**config.mk**
```make
export PLATFORM = ihp-sg13g2
export DESIGN_NAME = split_fields
export DESIGN_NICKNAME = d
export VERILOG_FILES = /design/src/rtl/split_pkg.sv /design/src/rtl/split_fields_field_select.sv /design/src/rtl/split_fields.sv
export SDC_FILE = /design/constraint.sdc
export NUM_CORES = 1
export LEC_CHECK = 0
export BUFFER_PORTS_ARGS = -buffer_cell sg13g2_buf_1
export CAP_MARGIN = 30
export CORE_MARGIN = 20
export CORE_UTILIZATION = 60
export DETAILED_ROUTE_END_ITERATION = 7
export PLACE_DENSITY = 0.83
export SETUP_SLACK_MARGIN = 0.2
export SYNTH_ARGS = -nofsm -noshare
export SYNTH_HDL_FRONTEND = slang
export SYNTH_SLANG_ARGS = --single-unit
```
**constraint.sdc**
```tcl
create_clock -name Clk -period 1.7 [get_ports Clk]
set_clock_uncertainty 0.15 [all_clocks]
set_input_delay 0.255 -clock Clk [delete_from_list [all_inputs] [get_ports Clk]]
set_output_delay 0.255 -clock Clk [all_outputs]
set_load 0.05 [all_outputs]
```
**src/rtl/split_pkg.sv**
```systemverilog
// Shared definitions for the split_fields word splitter.
// Holds field widths, field index constants, the bit-offset table of each
// field inside the packed word, and the control state encoding.
package split_pkg;

    localparam int unsigned WORD_W     = 32;
    localparam int unsigned FIELD_W    = 8;
    localparam int unsigned NIB_W      = 4;
    localparam int unsigned NUM_FIELDS = 5;
    localparam int unsigned IDX_W      = 3;

    localparam logic [IDX_W-1:0] FIELD_A = 3'd0;
    localparam logic [IDX_W-1:0] FIELD_B = 3'd1;
    localparam logic [IDX_W-1:0] FIELD_C = 3'd2;
    localparam logic [IDX_W-1:0] FIELD_D = 3'd3;
    localparam logic [IDX_W-1:0] FIELD_E = 3'd4;

    // LSB position of each field inside the packed word, indexed A..E.
    localparam int unsigned FIELD_OFS [NUM_FIELDS] = '{24, 16, 8, 4, 0};

    typedef enum logic {
        EMPTY,
        BUSY
    } state_t;

endpackage

```
**src/rtl/split_fields_field_select.sv**
```systemverilog
// Combinational field extractor.
// Ports:
//   word  - held packed word (A,B,C byte fields, D,E nibble fields)
//   idx   - field index, FIELD_A..FIELD_E
//   field - selected field; nibble fields zero-extended, out-of-range idx gives 0
module field_select
    import split_pkg::*;
(
    input  logic [WORD_W-1:0]  word,
    input  logic [IDX_W-1:0]   idx,
    output logic [FIELD_W-1:0] field
);

    always_comb begin
        field = '0;
        case (idx)
            FIELD_A: field = word[FIELD_OFS[FIELD_A] +: FIELD_W];
            FIELD_B: field = word[FIELD_OFS[FIELD_B] +: FIELD_W];
            FIELD_C: field = word[FIELD_OFS[FIELD_C] +: FIELD_W];
            FIELD_D: field = {{(FIELD_W-NIB_W){1'b0}}, word[FIELD_OFS[FIELD_D] +: NIB_W]};
            FIELD_E: field = {{(FIELD_W-NIB_W){1'b0}}, word[FIELD_OFS[FIELD_E] +: NIB_W]};
            default: field = '0;
        endcase
    end

endmodule

```
**src/rtl/split_fields.sv**
```systemverilog
// Splits a 32-bit packed word into five fields (A,B,C bytes, D,E nibbles)
// and streams them out one per output handshake, idx 0..4.
// Ports:
//   Clk, Rst             - clock, synchronous active-high reset
//   InWord/InValid/InReady   - input word handshake
//   OutField/OutIdx/OutLast/OutValid/OutReady - output field handshake
module split_fields
    import split_pkg::*;
(
    input  logic               Clk,
    input  logic               Rst,
    input  logic [WORD_W-1:0]  InWord,
    input  logic               InValid,
    output logic               InReady,
    output logic [FIELD_W-1:0] OutField,
    output logic [IDX_W-1:0]   OutIdx,
    output logic               OutLast,
    output logic               OutValid,
    input  logic               OutReady
);

    state_t            state;
    state_t            state_nx;
    logic [WORD_W-1:0] hold;
    logic [IDX_W-1:0]  idx;
    logic              last;
    logic              in_hs;
    logic              out_hs;

    always_comb begin
        last     = (idx == FIELD_E);
        OutValid = (state == BUSY);
        // A new word is taken while the last field drains, giving no bubble.
        InReady  = !Rst && ((state == EMPTY) || (last && OutReady));
        in_hs    = InValid && InReady;
        out_hs   = OutValid && OutReady;
        state_nx = state;
        case (state)
            EMPTY: if (in_hs) state_nx = BUSY;
            BUSY:  if (out_hs && last && !in_hs) state_nx = EMPTY;
            default: state_nx = EMPTY;
        endcase
    end

    always_ff @(posedge Clk) begin
        if (Rst) begin
            state <= EMPTY;
            hold  <= '0;
            idx   <= '0;
        end else begin
            state <= state_nx;
            if (in_hs) begin
                hold <= InWord;
                idx  <= '0;
            end else if (out_hs && !last) begin
                idx <= idx + IDX_W'(1);
            end
        end
    end

    field_select u_field_select (
        .word  (hold),
        .idx   (idx),
        .field (OutField)
    );

    assign OutIdx  = idx;
    assign OutLast = last;

endmodule

```
**After elaboration in Yosys (flattened, before gate mapping)**

Index checks and enable logic that the tools add are counted.

- Flip-flop bits (word level): 36
- Logic and storage cells: 26

- $add $sub $neg: 1
- Equal/unequal tests: 4
- Muxes and demuxes: 4
- Bitwise operators: 1
- Reduce and logical (&&, ||, !) cells: 13

Operators by type and width:

| kind | count |
|---|---|
| $pmux W8 S5 | 1 |
| $logic_and A1 B1 Y1 | 7 |
| $eq A3 B2 Y1 const B | 2 |
| $add A3 B1 Y3 const B | 1 |
| $eq A3 B1 Y1 const B | 1 |
| $eq A3 B3 Y1 const B | 1 |
| $logic_not A1 Y1 | 3 |
| $logic_not A3 Y1 | 1 |
| $mux W1 | 2 |
| $pmux W1 S2 | 1 |
| $reduce_or A2 Y1 | 1 |
| $logic_or A1 B1 Y1 | 1 |
| $not A1 Y1 | 1 |

**Longest topological paths before layout**

Gate-level depths: netlist of the first run.

- Depth after elaboration: 9
- Depth in mapped cells: 6
- Depth with buffers taken out: 3

**By module**

Synthesis of the first run repeated with hierarchy kept, for this count alone.

- Cells, all modules: 368
- Area, all modules: 5729.6 um2

Modules (own cells, without submodules):

| module | instances | cells an instance | area an instance (um2) | seq. area each (um2) |
|---|---|---|---|---|
| split_fields | 1 | 327 | 5191.0 | 1763.6 |
| field_select | 1 | 41 | 538.6 | 0.0 |

**Least setup slack after synthesis of the first run**

No wires, ideal clock.

- Kind: register to output
- Start: reg idx[2] (netlist: OutIdx[2])
- End: out OutField[3]
- Arrival: 1.265 ns
- Path slack: 0.030 ns
- Cell stages (with the launch flop): 5
- Buffers on the path: 1
- Cells stage by stage: dfrbpq_1 > buf_8 > nand2b_1 > nor2_1 > a21o_1

- Longest elaborated chain between the ends: 2

Ends and longest elaborated chain:

| what | RTL line | source |
|---|---|---|
| start: declaration | split_fields.sv:25 | `logic [IDX_W-1:0] idx;` |
| start signal: assignment | split_fields.sv:56 | `idx <= idx + IDX_W'(1);` |
| $eq A3 B3 Y1 | - |  |
| named net OutLast | split_fields.sv:17 | `output logic OutLast,` |
| $pmux W8 S5 | split_fields_field_select.sv:16 | `case (idx)` |
| end: declaration | split_fields.sv:15 | `output logic [FIELD_W-1:0] OutField,` |

The timed path passes the listed nets, and every way through them passes these cells.

**Worst setup path in the final report of the first run**

- Start: reg idx[0] (netlist: OutIdx[0])
- End: out OutField[3]

- Longest elaborated chain between the ends: 2

Ends and longest elaborated chain:

| what | RTL line |
|---|---|
| $eq A3 B3 Y1 (tied with other cells) | split_fields_field_select.sv:16 |
| $pmux W8 S5 (*) | split_fields_field_select.sv:16 |

Mark *: on every way between the ends. The rest lies on a longest branch, timed or not.

==> results, run 1 <==
- The run finished with clean final reports.
- Data on the critical path is required at its endpoint by 1.29 ns.
- The clock network is responsible for 20.2% of the overall power.
- The number of max-capacitance violations reported is 0.
- The most frequent cell on the critical path is buf_8.
- The number of buffers inserted by hold repair at cts is 0.
- Setup slack on the critical path of the routed design comes to 0.209 ns.
- The net count of the finished layout is 536.
- Derived from the worst setup path, the maximum achievable clock frequency is 671 MHz.
- The placer congestion estimate is 0.512.
- The internal power of the cells totals 0.00159 W.
- The number of antenna violations at the first check in global routing is 0.
- The count of inserted antenna diode cells is 0.
- The number of top-level pins is 50.
- Of the total power, combinational logic draws 18.2%.
- The kind of start point of the critical path is a flip-flop.
- The synthesized netlist occupies a cell area of 5650 um2.
- The layout cell share with drive strength beyond 1 is 7.97%.
- Traced cell by cell, the critical path runs through buf_8 > mux4_1 > and2_1 > a21o_1 > buf_8.
- The static power due to leakage is 170 nW.
- The number of max-fanout violations in the final report is 0.
- The startpoint of the most critical register-to-register path is OutIdx[0].
- At the end of the flow the core is filled with cells to 75.9%.
- The core outline area is 8750 um2.
- A synthesized cell averages 15.3 um2.
- The arrival time reported for the critical path endpoint is 1.09 ns.
- The average via count per standard cell is 6.47.
- At the pin with the least slew margin, the transition time is 0.225 ns.
- Global routing finished with a remaining overflow of 0.
- For this run, the number of Yosys warnings is 1.
- For this design the ratio of total power to cell area is 306 nW/um2.
- The first TritonRoute pass finished after 4 iterations.
- From left edge to right edge, the die measures 137 um.
- VDD sags by at most 5740 uV.
- Setup repair after global routing could not meet its margin everywhere.
- The count of input and output buffers is 49.
- After detailed routing, the total wire length is 12.7 mm.
- The worst hold path begins at InWord[24].
- In this run the worst path has a maximum fanout of 5.
- For this configuration, the core starts out at a cell density of 64.6%.
- The vertical extent of the die is 137 um.
- The setup path with the least slack is of type reg -> out.
- The shortest clock period the worst path allows after layout is 1.49 ns.
- The detailed-route wire length per cell is 25.3 um.
- The switching power share of the total is 21.6%.
- The post-detailed-route count of antenna-violating nets is 0.
- The net switching component of the power is 0.000440 W.
- The post-route clock period utilization is 87.7%.
- The H-tree was split into 3 levels.
- The die covers 18800 um2.
- The cell with the largest stage delay on the worst path is mux4_1.
- The buffer levels on the longest clock path is 2.
- Measured against its own limit, the worst slew margin works out to 91.0%.
- The first global-routing pass estimated 19.5 mm of wire.
- The number of fillers in the final layout is 398.
- The endpoint class of the critical path is an output pin.
- The total global-route track usage is 8.89%.
- The buffer type at the clock tree root is buf_4.
- In the layout the commonest cells are buf_1, nand3b_1, nand4_1, nor2b_1, tiehi.
- The worst min-delay path category is in -> reg.
- The number of buffers created by CTS is 9.
- Before CTS, the worst setup slack after placement is 0.253 ns.
- Summed over all nets, the half-perimeter wirelength after detailed placement is 10.0 mm.
- Sequential cells burn 61.5% of the power.
- Setup slack on the worst reg-to-reg path comes out at 0.33 ns.
- The area growth from synthesis to final layout is 17.5%.
- The synthesized design contains 36 register bits.
- The later-pin clock latency in the skew report is 0.22 ns.
- For this run, design rule violations remaining after detail routing come to 0.
- After the first detailed-routing iteration, the DRC count stood at 292.
- The via count of the first global-routing pass came to 3083.
- In the synthesized netlist, the number of instances is 369.
- The Metal4 wire length is 878 um.
- Entering global routing, the biggest net connects 9 pins.
- The CTS tree is built.
- The number of failing hold endpoints at the final stage came to 0.
- For this run, the slowest stage of the critical path takes 0.23 ns.
- The cell row count is 24.
- The final count of negative-setup-slack endpoints is 0.
- In the final routing, the length of wire on Metal2 measures 6.56 mm.
- The number of different library cells used by synthesis comes to 26.
- Leaving out fill and tap cells, the most frequent cell in the layout is buf_1.
- The amount of wire on Metal3 after detailed routing is 5.29 mm.
- The clock net in this run drives a total of 36 sinks.
- After synthesis, flip-flops and latches occupy 31.2% of the total area.
- The count of pins over their slew limit was 0.
- The critical path startpoint is OutIdx[0].
- The final route contains 3248 vias.
- The well tap count is 0.
- After routing, the total negative slack on setup checks comes to 0 ns.
- Clock-pin slew was measured on the worst setup and hold paths at 0.04 ns.
-- power groups by stage --
| stage | combinational [W] | sequential [W] | clock, W |
|---|---|---|---|
| floorplan | 0.000261 | 0.00125 | 0 |
| global placement | 0.000338 | 0.00126 | 0 |
| detailed placement | 0.000346 | 0.00126 | 0 |
| CTS | 0.000355 | 0.00125 | 0.000420 |
| global route | 0.000398 | 0.00126 | 0.000455 |
| finish | 0.000371 | 0.00125 | 0.000412 |
-- per-layer routing --
| layer | global-route usage (%) | share of wire (%) | vias up |
|---|---|---|---|
| Metal5 | 0 | 0 | - |
| Metal4 | 0.0979 | 6.9 | 0 |
| Metal3 | 12.8 | 42 | 146 |
| Metal2 | 24.1 | 52 | 1474 |
| Metal1 | - | - | 1628 |
-- critical path, delay by kind of cell, from the launching register on --
kind            cells  cell delay (ns)
buf+inv             2             0.19
flops               1             0.22
compound gates      1             0.13
simple gates        1             0.08
mux                 1             0.23
-- metrics by stage --
stage / hold slack (ns) / instance area [um2] / std cells / power [W]
after floorplan: 0.195 / 5930 / 404 / 0.00151
after global placement: 0.217 / 6320 / 481 / 0.00160
after detailed placement: 0.224 / 6320 / 481 / 0.00161
after CTS: 0.107 / 6560 / 499 / 0.00203
after global routing: 0.113 / 6640 / 502 / 0.00211
final: 0.119 / 6640 / 502 / 0.00204
-- synth_stat cells, drive strengths merged --
library cell | instances | area (um2)
nand2b | 2 | 18.1
nor2 | 3 | 21.8
nand2 | 3 | 21.8
buf | 49 | 581
nand3b | 98 | 1240
a21o | 33 | 419
nand3 | 2 | 18.1
tiehi | 1 | 7.26
xnor2 | 2 | 29.0
nor2b | 39 | 357
nand4 | 65 | 708
mux2 | 12 | 218
dfrbpq | 36 | 1760
and2 | 1 | 9.07
a22oi | 5 | 54.2
mux4 | 1 | 38.1
a21oi | 9 | 81.6
nor3 | 1 | 9.07
or2 | 1 | 9.07
o21ai | 3 | 27.2
inv | 3 | 18.1
-- worst paths after layout --
check	cells after the start	endpoint
max	5	OutField[3]
min	3	hold[24]
max reg2reg	7	hold[12]
min reg2reg	2	hold[5]
-- state kept, by name, summed over array words and instances (netlist names) --
register,count
hold,32
OutIdx,3
OutValid,1
-- cell families (layout without fill, tap and decap cells) --
| family | count (synthesis) | in the layout | share of synthesized area (%) |
|---|---|---|---|
| compound gates | 50 | 50 | 10.3 |
| xor+xnor | 2 | 2 | 0.513 |
| buf+inv | 52 | 150 | 10.6 |
| flops | 36 | 36 | 31.2 |
| mux | 13 | 13 | 4.53 |
| other cells | 1 | 36 | 0.128 |
| simple gates | 215 | 215 | 42.7 |
-- final cells by class --
cell class	count	area, um2	area share (%)
timing repair buffer	134	1120	16.9
sequential	36	1770	26.6
clock buffer	9	131	1.97
tie	36	261	3.93
clock inverter	4	21.8	0.328
multi-input combinational	280	3310	49.9
inverter	3	20.0	0.301
-- repair_timing --
| action | 4_1_cts | 5_1_grt |
|---|---|---|
| setup endpoints to repair | 9 | 12 |
| setup buffers | 5 | 3 |
| gates resized for setup | 15 | 12 |
| pin swaps | 0 | 1 |
| endpoints found under the hold margin | 0 | 0 |
(Power assumes the default switching activity.)
==> run 2: changes to the inputs <==
Settings changed: REMOVE_ABC_BUFFERS set to 1.
==> run 2 against run 1 <==
Net effect:
- routed wire length decreased by 2.0%
- sequential share of layout area increased by 0.12 points
- sequential cell count unchanged
- non-clock buffer count decreased by 6
- total power about the same
- first-iteration DRC count decreased by 20%
- fmax increased by 1.0%
- via count decreased by 2.1%
- count of clock-buffer cells in the layout unchanged
- global-route usage increased by 0.079 points
- worst setup slack improved by 0.015 ns
- critical path depth unchanged
- largest cell class unchanged
==> results, run 2 (synthesis results as in run 1) <==
- The static power due to leakage is 169 nW (was 170 nW).
- The largest voltage drop on the vdd net was 4470 uV (was 5740 uV).
- The largest net degree at the start of global routing was 9 (unchanged).
- The number of top-level pins came to 50 (unchanged).
- The end-of-flow core utilization is 75.5% (was 75.9%).
- The endpoint of the most critical register-to-register path is hold[27] (was hold[12]).
- The detailed-route wire length per cell came to 25.1 um (was 25.3 um).
- The post-detailed-route count of antenna-violating nets is 0 (unchanged).
- The cell row count is 24 (unchanged).
- The most frequent standard cell in the layout excluding fill and tap cells is buf_1 (unchanged).
- The number of fillers in the final layout is 417 (was 398).
- The HPWL reported at the end of detailed placement came to 9.53 mm (was 10.0 mm).
- The biggest fanout along the worst timing path is 8 (was 5).
- The core outline area is 8750 um2 (unchanged).
- The overall power is 0.00203 W (was 0.00204 W).
- The endpoint class of the critical path is an output pin (unchanged).
- The area growth from synthesis to final layout is 16.9% (was 17.5%).
- The floorplan die area came to 18800 um2 (unchanged).
- The number of DRC violations after detailed-routing iteration 0 is 235 (was 292).
- Run status: complete, no violations (unchanged).
- The buffer levels on the longest clock path is 2 (unchanged).
- The worst min-delay path category is in -> reg (unchanged).
- The layout cell share with drive strength beyond 1 is 7.86% (was 7.97%).
- The total global-route track usage came to 8.97% (was 8.89%).
- The via count of the first global-routing pass was 3117 (was 3083).
- The vertical extent of the die is 137 um (unchanged).
- The count of input and output buffers came to 49 (unchanged).
- The start-to-end type of the worst setup path was reg -> out (unchanged).
- The number of max-capacitance violations reported is 0 (unchanged).
- The count of pins over their slew limit was 0 (unchanged).
- The amount of wire on Metal3 after detailed routing was 5.36 mm (was 5.29 mm).
- The die extent in x came to 137 um (unchanged).
- The post-route clock period utilization was 86.8% (was 87.7%).
- The kind of start point of the critical path is a flip-flop (unchanged).
- The CTS tree is built (unchanged).
- The number of H-tree levels is 3 (unchanged).
- The startpoint of the most critical register-to-register path is OutIdx[2] (was OutIdx[0]).
- The routed wire length is 12.5 mm (was 12.7 mm).
- The critical path startpoint is OutIdx[0] (unchanged).
- The leftover overflow at the end of global routing is 0 (unchanged).
- The final routed DRC violation total is 0 (unchanged).
- The endpoint required time on the critical path came to 1.29 ns (about the same).
- The highest attainable clock frequency came to 677 MHz (was 671 MHz).
- The placer congestion estimate is 0.524 (was 0.512).
- The number of clock sinks is 36 (unchanged).
- The number of failing hold endpoints at the final stage is 0 (unchanged).
- Leading cell types in the layout, fill and taps excluded: buf_1, nand3b_1, nand4_1, nor2b_1, tiehi (unchanged).
- The total iterations of the first detailed-routing run is 4 (unchanged).
- The global-route wire length before repair was 19.7 mm (was 19.5 mm).
- The initial core utilization is 64.6% (unchanged).
- The routed length on Metal2 is 6.45 mm (was 6.56 mm).
- The depth of the worst hold-timing path came to 3 (unchanged).
- The final count of negative-setup-slack endpoints was 0 (unchanged).
- The shortest clock period the worst path allows after layout is 1.48 ns (was 1.49 ns).
- The average via count per standard cell is 6.41 (was 6.47).
- The buffer type at the clock tree root is buf_4 (unchanged).
- The hold path startpoint is InWord[18] (was InWord[24]).
- The top metal layer carrying routed signals is Metal4 (unchanged).
- The count of inserted antenna diode cells was 0 (unchanged).
- The number of max-fanout violations in the final report was 0 (unchanged).
- The arrival time reported for the critical path endpoint is 1.07 ns (was 1.09 ns).
- The power density normalized to cell area is 308 nW/um2 (was 306 nW/um2).
- The number of cells on the worst reg-to-reg path is 7 (unchanged).
- The largest register by flop count is hold (unchanged).
- The number of buffers created by CTS is 9 (unchanged).
- The number of flip-flops under the largest register name is 32 (unchanged).
- The well tap count was 0 (unchanged).
- The Metal4 wire length is 658 um (was 878 um).
- The clock input transition at the sequential cells of the worst setup and hold paths is 0.04 ns (about the same).
- The later-pin clock latency in the skew report was 0.23 ns (was 0.22 ns).
- The normalized max-slew margin is 90.0% (was 91.0%).
- The worst hold path endpoint is hold[18] (was hold[24]).
- The reg-to-reg setup timing slack is 0.27 ns (was 0.33 ns).
- Unrepaired setup endpoints after global routing: yes (unchanged).
- The transition at the pin with the smallest max-transition slack is 0.250 ns (was 0.225 ns).
- The number of antenna violations at the first check in global routing is 0 (unchanged).
- The overall via count from detail_route is 3179 (was 3248).
- The number of buffers inserted by hold repair at cts is 0 (unchanged).
- The net count of the finished layout came to 530 (was 536).
-- run 2: changes by cell type in the layout (fill, tap and decap cells not counted), sizes merged --
cell  delta
buf      -6
-- run 2: power breakdown --
part | internal, W | switching, W
registers | 0.00122 | 0.0000336
logic | 0.000181 | 0.000192
clock network | 0.000201 | 0.000211
total | 0.00160 | 0.000437
-- run 2: timing repair --
| item | 4_1_cts | 5_1_grt |
|---|---|---|
| setup buffers | 1 | 8 |
| pin swaps | 0 | 3 |
| setup endpoints to repair | 9 | 13 |
| resized for setup | 17 | 11 |
-- run 2: worst max-delay path: stages, from the launching register on --
cell and delay, ns:
dfrbpq_2 0.26, buf_8 0.12, mux2_1 0.16, a22oi_1 0.09
a21oi_1 0.11, buf_8 0.11
-- run 2: worst max path at each step --
stage | to | slack [ns] | depth (start not counted)
final | OutField[0] | 0.22 | 5
after detailed placement | hold[31] | 0.21 | 6
after CTS | OutField[0] | 0.19 | 5
after global placement | hold[5] | 0.27 | 6
after floorplan | hold[0] | -0.60 | 3
after global routing | OutField[2] | 0.15 | 5
-- run 2: through the flow --
| stage | hold WS (ns) | worst slack (ns) | TNS (ns) | cells | cell area [um2] |
|---|---|---|---|---|---|
| after global routing | 0.108 | 0.149 | 0 | 496 | 6610 |
| after CTS | 0.106 | 0.192 | 0 | 488 | 6480 |
| final | 0.120 | 0.224 | 0 | 496 | 6610 |
| after floorplan | 0.158 | -0.596 | -20.11 | 355 | 5330 |
| after detailed placement | 0.193 | 0.207 | 0 | 474 | 6260 |
| after global placement | 0.188 | 0.270 | 0 | 474 | 6260 |
-- run 2: cell type report --
cell class / count / area [um2] / share of cell area (%)
clock inverter: 4 / 21.8 / 0.329
tie: 36 / 261 / 3.95
sequential: 36 / 1770 / 26.8
timing repair buffer: 128 / 1110 / 16.8
multi-input combinational: 280 / 3300 / 49.9
clock buffer: 9 / 131 / 1.98
inverter: 3 / 18.1 / 0.274
-- run 2: per-layer routing --
layer	up-vias	track usage (%)
Metal1	1617	-
Metal2	1432	23.8
Metal3	130	13.3
Metal4	0	0.196
Metal5	-	0
==> run 3: changes to the inputs <==
Settings changed: CORE_UTILIZATION 60 to 54, PLACE_DENSITY 0.83 to 0.79.
Clock period 1.7 ns to 1.3 ns, I/O delays scaled along.
==> run 3 against run 2 <==
Net effect:
- the flow now finishes with violations (setup timing)
- die area rose by 7.8%
- sequential power rose by 31%
- worst hold slack got worse by 0.059 ns
- non-clock buffer count rose by 34
- critical path type unchanged
==> results, run 3 (synthesis results as in run 1) <==
- The leftover overflow at the end of global routing is 0 (unchanged).
- The number of max-capacitance violations reported is 0 (unchanged).
- The cell with the largest stage delay on the worst path is dfrbpq_2 (unchanged).
- The final count of negative-setup-slack endpoints is 34 (was 0).
- The detailed-route wire length per cell is 26.2 um (was 25.1 um).
- The biggest fanout along the worst timing path is 5 (was 8).
- The largest net degree at the start of global routing is 9 (unchanged).
- The largest register by flop count is hold (unchanged).
- The number of DRC violations after detailed-routing iteration 0 was 269 (was 235).
- The core outline area is 10000 um2 (was 8750 um2).
- The number of flip-flops under the largest register name is 32 (unchanged).
- The vertical extent of the die is 142 um (was 137 um).
- The CTS tree is built (unchanged).
- The number of max-fanout violations in the final report is 0 (unchanged).
- The final routed DRC violation total is 0 (unchanged).
- The worst setup margin was -0.133 ns (was 0.224 ns).
- The net count of the finished layout is 564 (was 530).
- The most frequent cell on the critical path is buf_8 (unchanged).
- Unrepaired setup endpoints after global routing: yes (unchanged).
- The post-detailed-route count of antenna-violating nets is 0 (unchanged).
- The average via count per standard cell came to 6.42 (was 6.41).
- Static timing analysis puts the maximum clock frequency at 698 MHz.
- The floorplan die area is 20300 um2 (was 18800 um2).
- The checks that failed: setup timing.
- Run status: finished with violations (was complete, no violations).
- The buffer type at the clock tree root is buf_4 (unchanged).
- The number of placed instances with taps included is 487 (was 474).
- The number of antenna violations at the first check in global routing is 0 (unchanged).
- The count of input and output buffers came to 49 (unchanged).
- The count of inserted antenna diode cells is 0 (unchanged).
- The layout cell share with drive strength beyond 1 was 17.2% (was 7.86%).
- The endpoint class of the critical path was an output pin (unchanged).
- The number of top-level pins is 50 (unchanged).
- The number of buffers created by CTS is 9 (unchanged).
- The routed wire length is 13.9 mm (was 12.5 mm).
- The count of pins over their slew limit is 0 (unchanged).
- The power density normalized to cell area is 362 nW/um2 (was 308 nW/um2).
- The start-to-end type of the worst setup path is reg -> out (unchanged).
- The later-pin clock latency in the skew report is 0.23 ns (about the same).
- The final standard cell count with taps included and fillers excluded is 530 (was 496).
- The number of failing hold endpoints at the final stage is 0 (unchanged).
- The normalized max-slew margin came to 92.1% (was 90.0%).
- The clock input transition at the sequential cells of the worst setup and hold paths came to 0.04 ns (about the same).
- The total iterations of the first detailed-routing run came to 4 (unchanged).
- The arrival time reported for the critical path endpoint was 1.09 ns (was 1.07 ns).
- The post-route worst hold slack is 0.0602 ns (was 0.120 ns).
- The number of fillers in the final layout was 433 (was 417).
- The endpoint required time on the critical path was 0.95 ns (was 1.29 ns).
- The cell row count was 26 (was 24).
- The kind of start point of the critical path is a flip-flop (unchanged).
- The transition at the pin with the smallest max-transition slack was 0.197 ns (was 0.250 ns).
- After layout, the worst path uses 110% of the clock period.
- The HPWL reported at the end of detailed placement was 9.48 mm (was 9.53 mm).
- The via count of the first global-routing pass is 3280 (was 3117).
- The overall via count from detail_route is 3403 (was 3179).
- Crit-path cells: buf_8 > nand2b_1 > o21ai_1 > nor2b_2 > buf_8 (was buf_8 > mux2_1 > a22oi_1 > a21oi_1 > buf_8).
- For the finished layout, the period the worst path requires is 1.43 ns.
- The buffers plus inverters on the worst setup path is 2 (unchanged).
- The static power due to leakage is 218 nW (was 169 nW).
- The total global-route track usage is 9.29% (was 8.97%).
- Leading cell types in the layout, fill and taps excluded: nand3b_1, buf_1, nand4_1, nor2b_1, tiehi (was buf_1, nand3b_1, nand4_1, nor2b_1, tiehi).
- The well tap count is 0 (unchanged).
- The cell family contributing the most delay on the critical path was simple AND/OR/NAND/NOR gates (was flip-flops).
- The number of clock sinks was 36 (unchanged).
- The die extent in x is 142 um (was 137 um).
- The largest incremental delay on the critical path is 0.23 ns (was 0.26 ns).
- The most frequent standard cell in the layout excluding fill and tap cells was nand3b_1 (was buf_1).
- The buffer levels on the longest clock path came to 2 (unchanged).
- The area growth from synthesis to final layout is 34.1% (was 16.9%).
- The worst min-delay path category is in -> reg (unchanged).
- The number of H-tree levels came to 3 (unchanged).
- The initial core utilization is 56.5% (was 64.6%).
- The largest voltage drop on the vdd net came to 4100 uV (was 4470 uV).
- The placer congestion estimate is 0.504 (was 0.524).
- The global-route wire length before repair is 21.3 mm (was 19.7 mm).
run 3: cell count changes in the layout (fill, tap and decap cells not counted), sizes merged:
| cell | before | now |
|---|---|---|
| buf | 137 | 171 |
run 3: final cells by class:
class	count	area [um2]	area share [%]
Inverter	3	20.0	0.263
Multi-Input combinational cell	280	3340	44.0
Sequential cell	36	1770	23.3
Tie cell	36	261	3.45
Timing Repair Buffer	162	2040	26.9
Clock buffer	9	131	1.72
Clock inverter	4	21.8	0.287
run 3: worst register-to-register path: stages, from the launching register on:
cell and delay (ns):
dfrbpq_2 0.20, buf_2 0.09, buf_2 0.09, nor2b_2 0.10, buf_1 0.10, buf_2 0.08
buf_8 0.08, buf_16 0.08, buf_16 0.08, a21o_1 0.12, nand4_1 0.12
run 3: per-stage QoR:
stage	util, %	setup WS, ns	TNS [ns]	area (um2)	power [W]
2_1_floorplan	-	-0.996	-35.84	5330	0.00192
3_3_place_gp	66.0	0.0675	0	6600	0.00215
3_5_place_dp	66.1	-0.0754	-0.263	6610	0.00216
4_1_cts	74.1	-0.0926	-1.01	7410	0.00272
5_1_grt	75.8	-0.203	-4.92	7580	0.00285
6_report	75.8	-0.133	-2.62	7580	0.00275
run 3: worst paths after layout:
kind / from / endpoint / slack (ns) / depth (start not counted)
worst min register to register: hold[30] / hold[30] / 0.23 / 2
worst max-delay path: OutIdx[1] / InReady / -0.13 / 5
worst max register to register: OutIdx[0] / hold[14] / -0.13 / 10
worst min-delay path: InWord[19] / hold[19] / 0.06 / 3
run 3: power by group:
group          internal [W]  total (W)  switching, W
sequential          0.00159    0.00164     0.0000450
clock              0.000263   0.000553      0.000290
combinational      0.000289   0.000559      0.000270
run 3: routing by layer:
layer / wire length [um] / GRT usage [%]
Metal5: 0 / 0
Metal4: 815 / 0.0936
Metal3: 5870 / 13.6
Metal2: 7210 / 24.8
run 3: repair_timing:
action	4_1_cts	5_1_grt
gates resized for setup	59	17
pin swaps	10	7
hold buffers	0	0
endpoints found under the hold margin	0	0
setup buffers	20	10
setup endpoints to repair	45	49
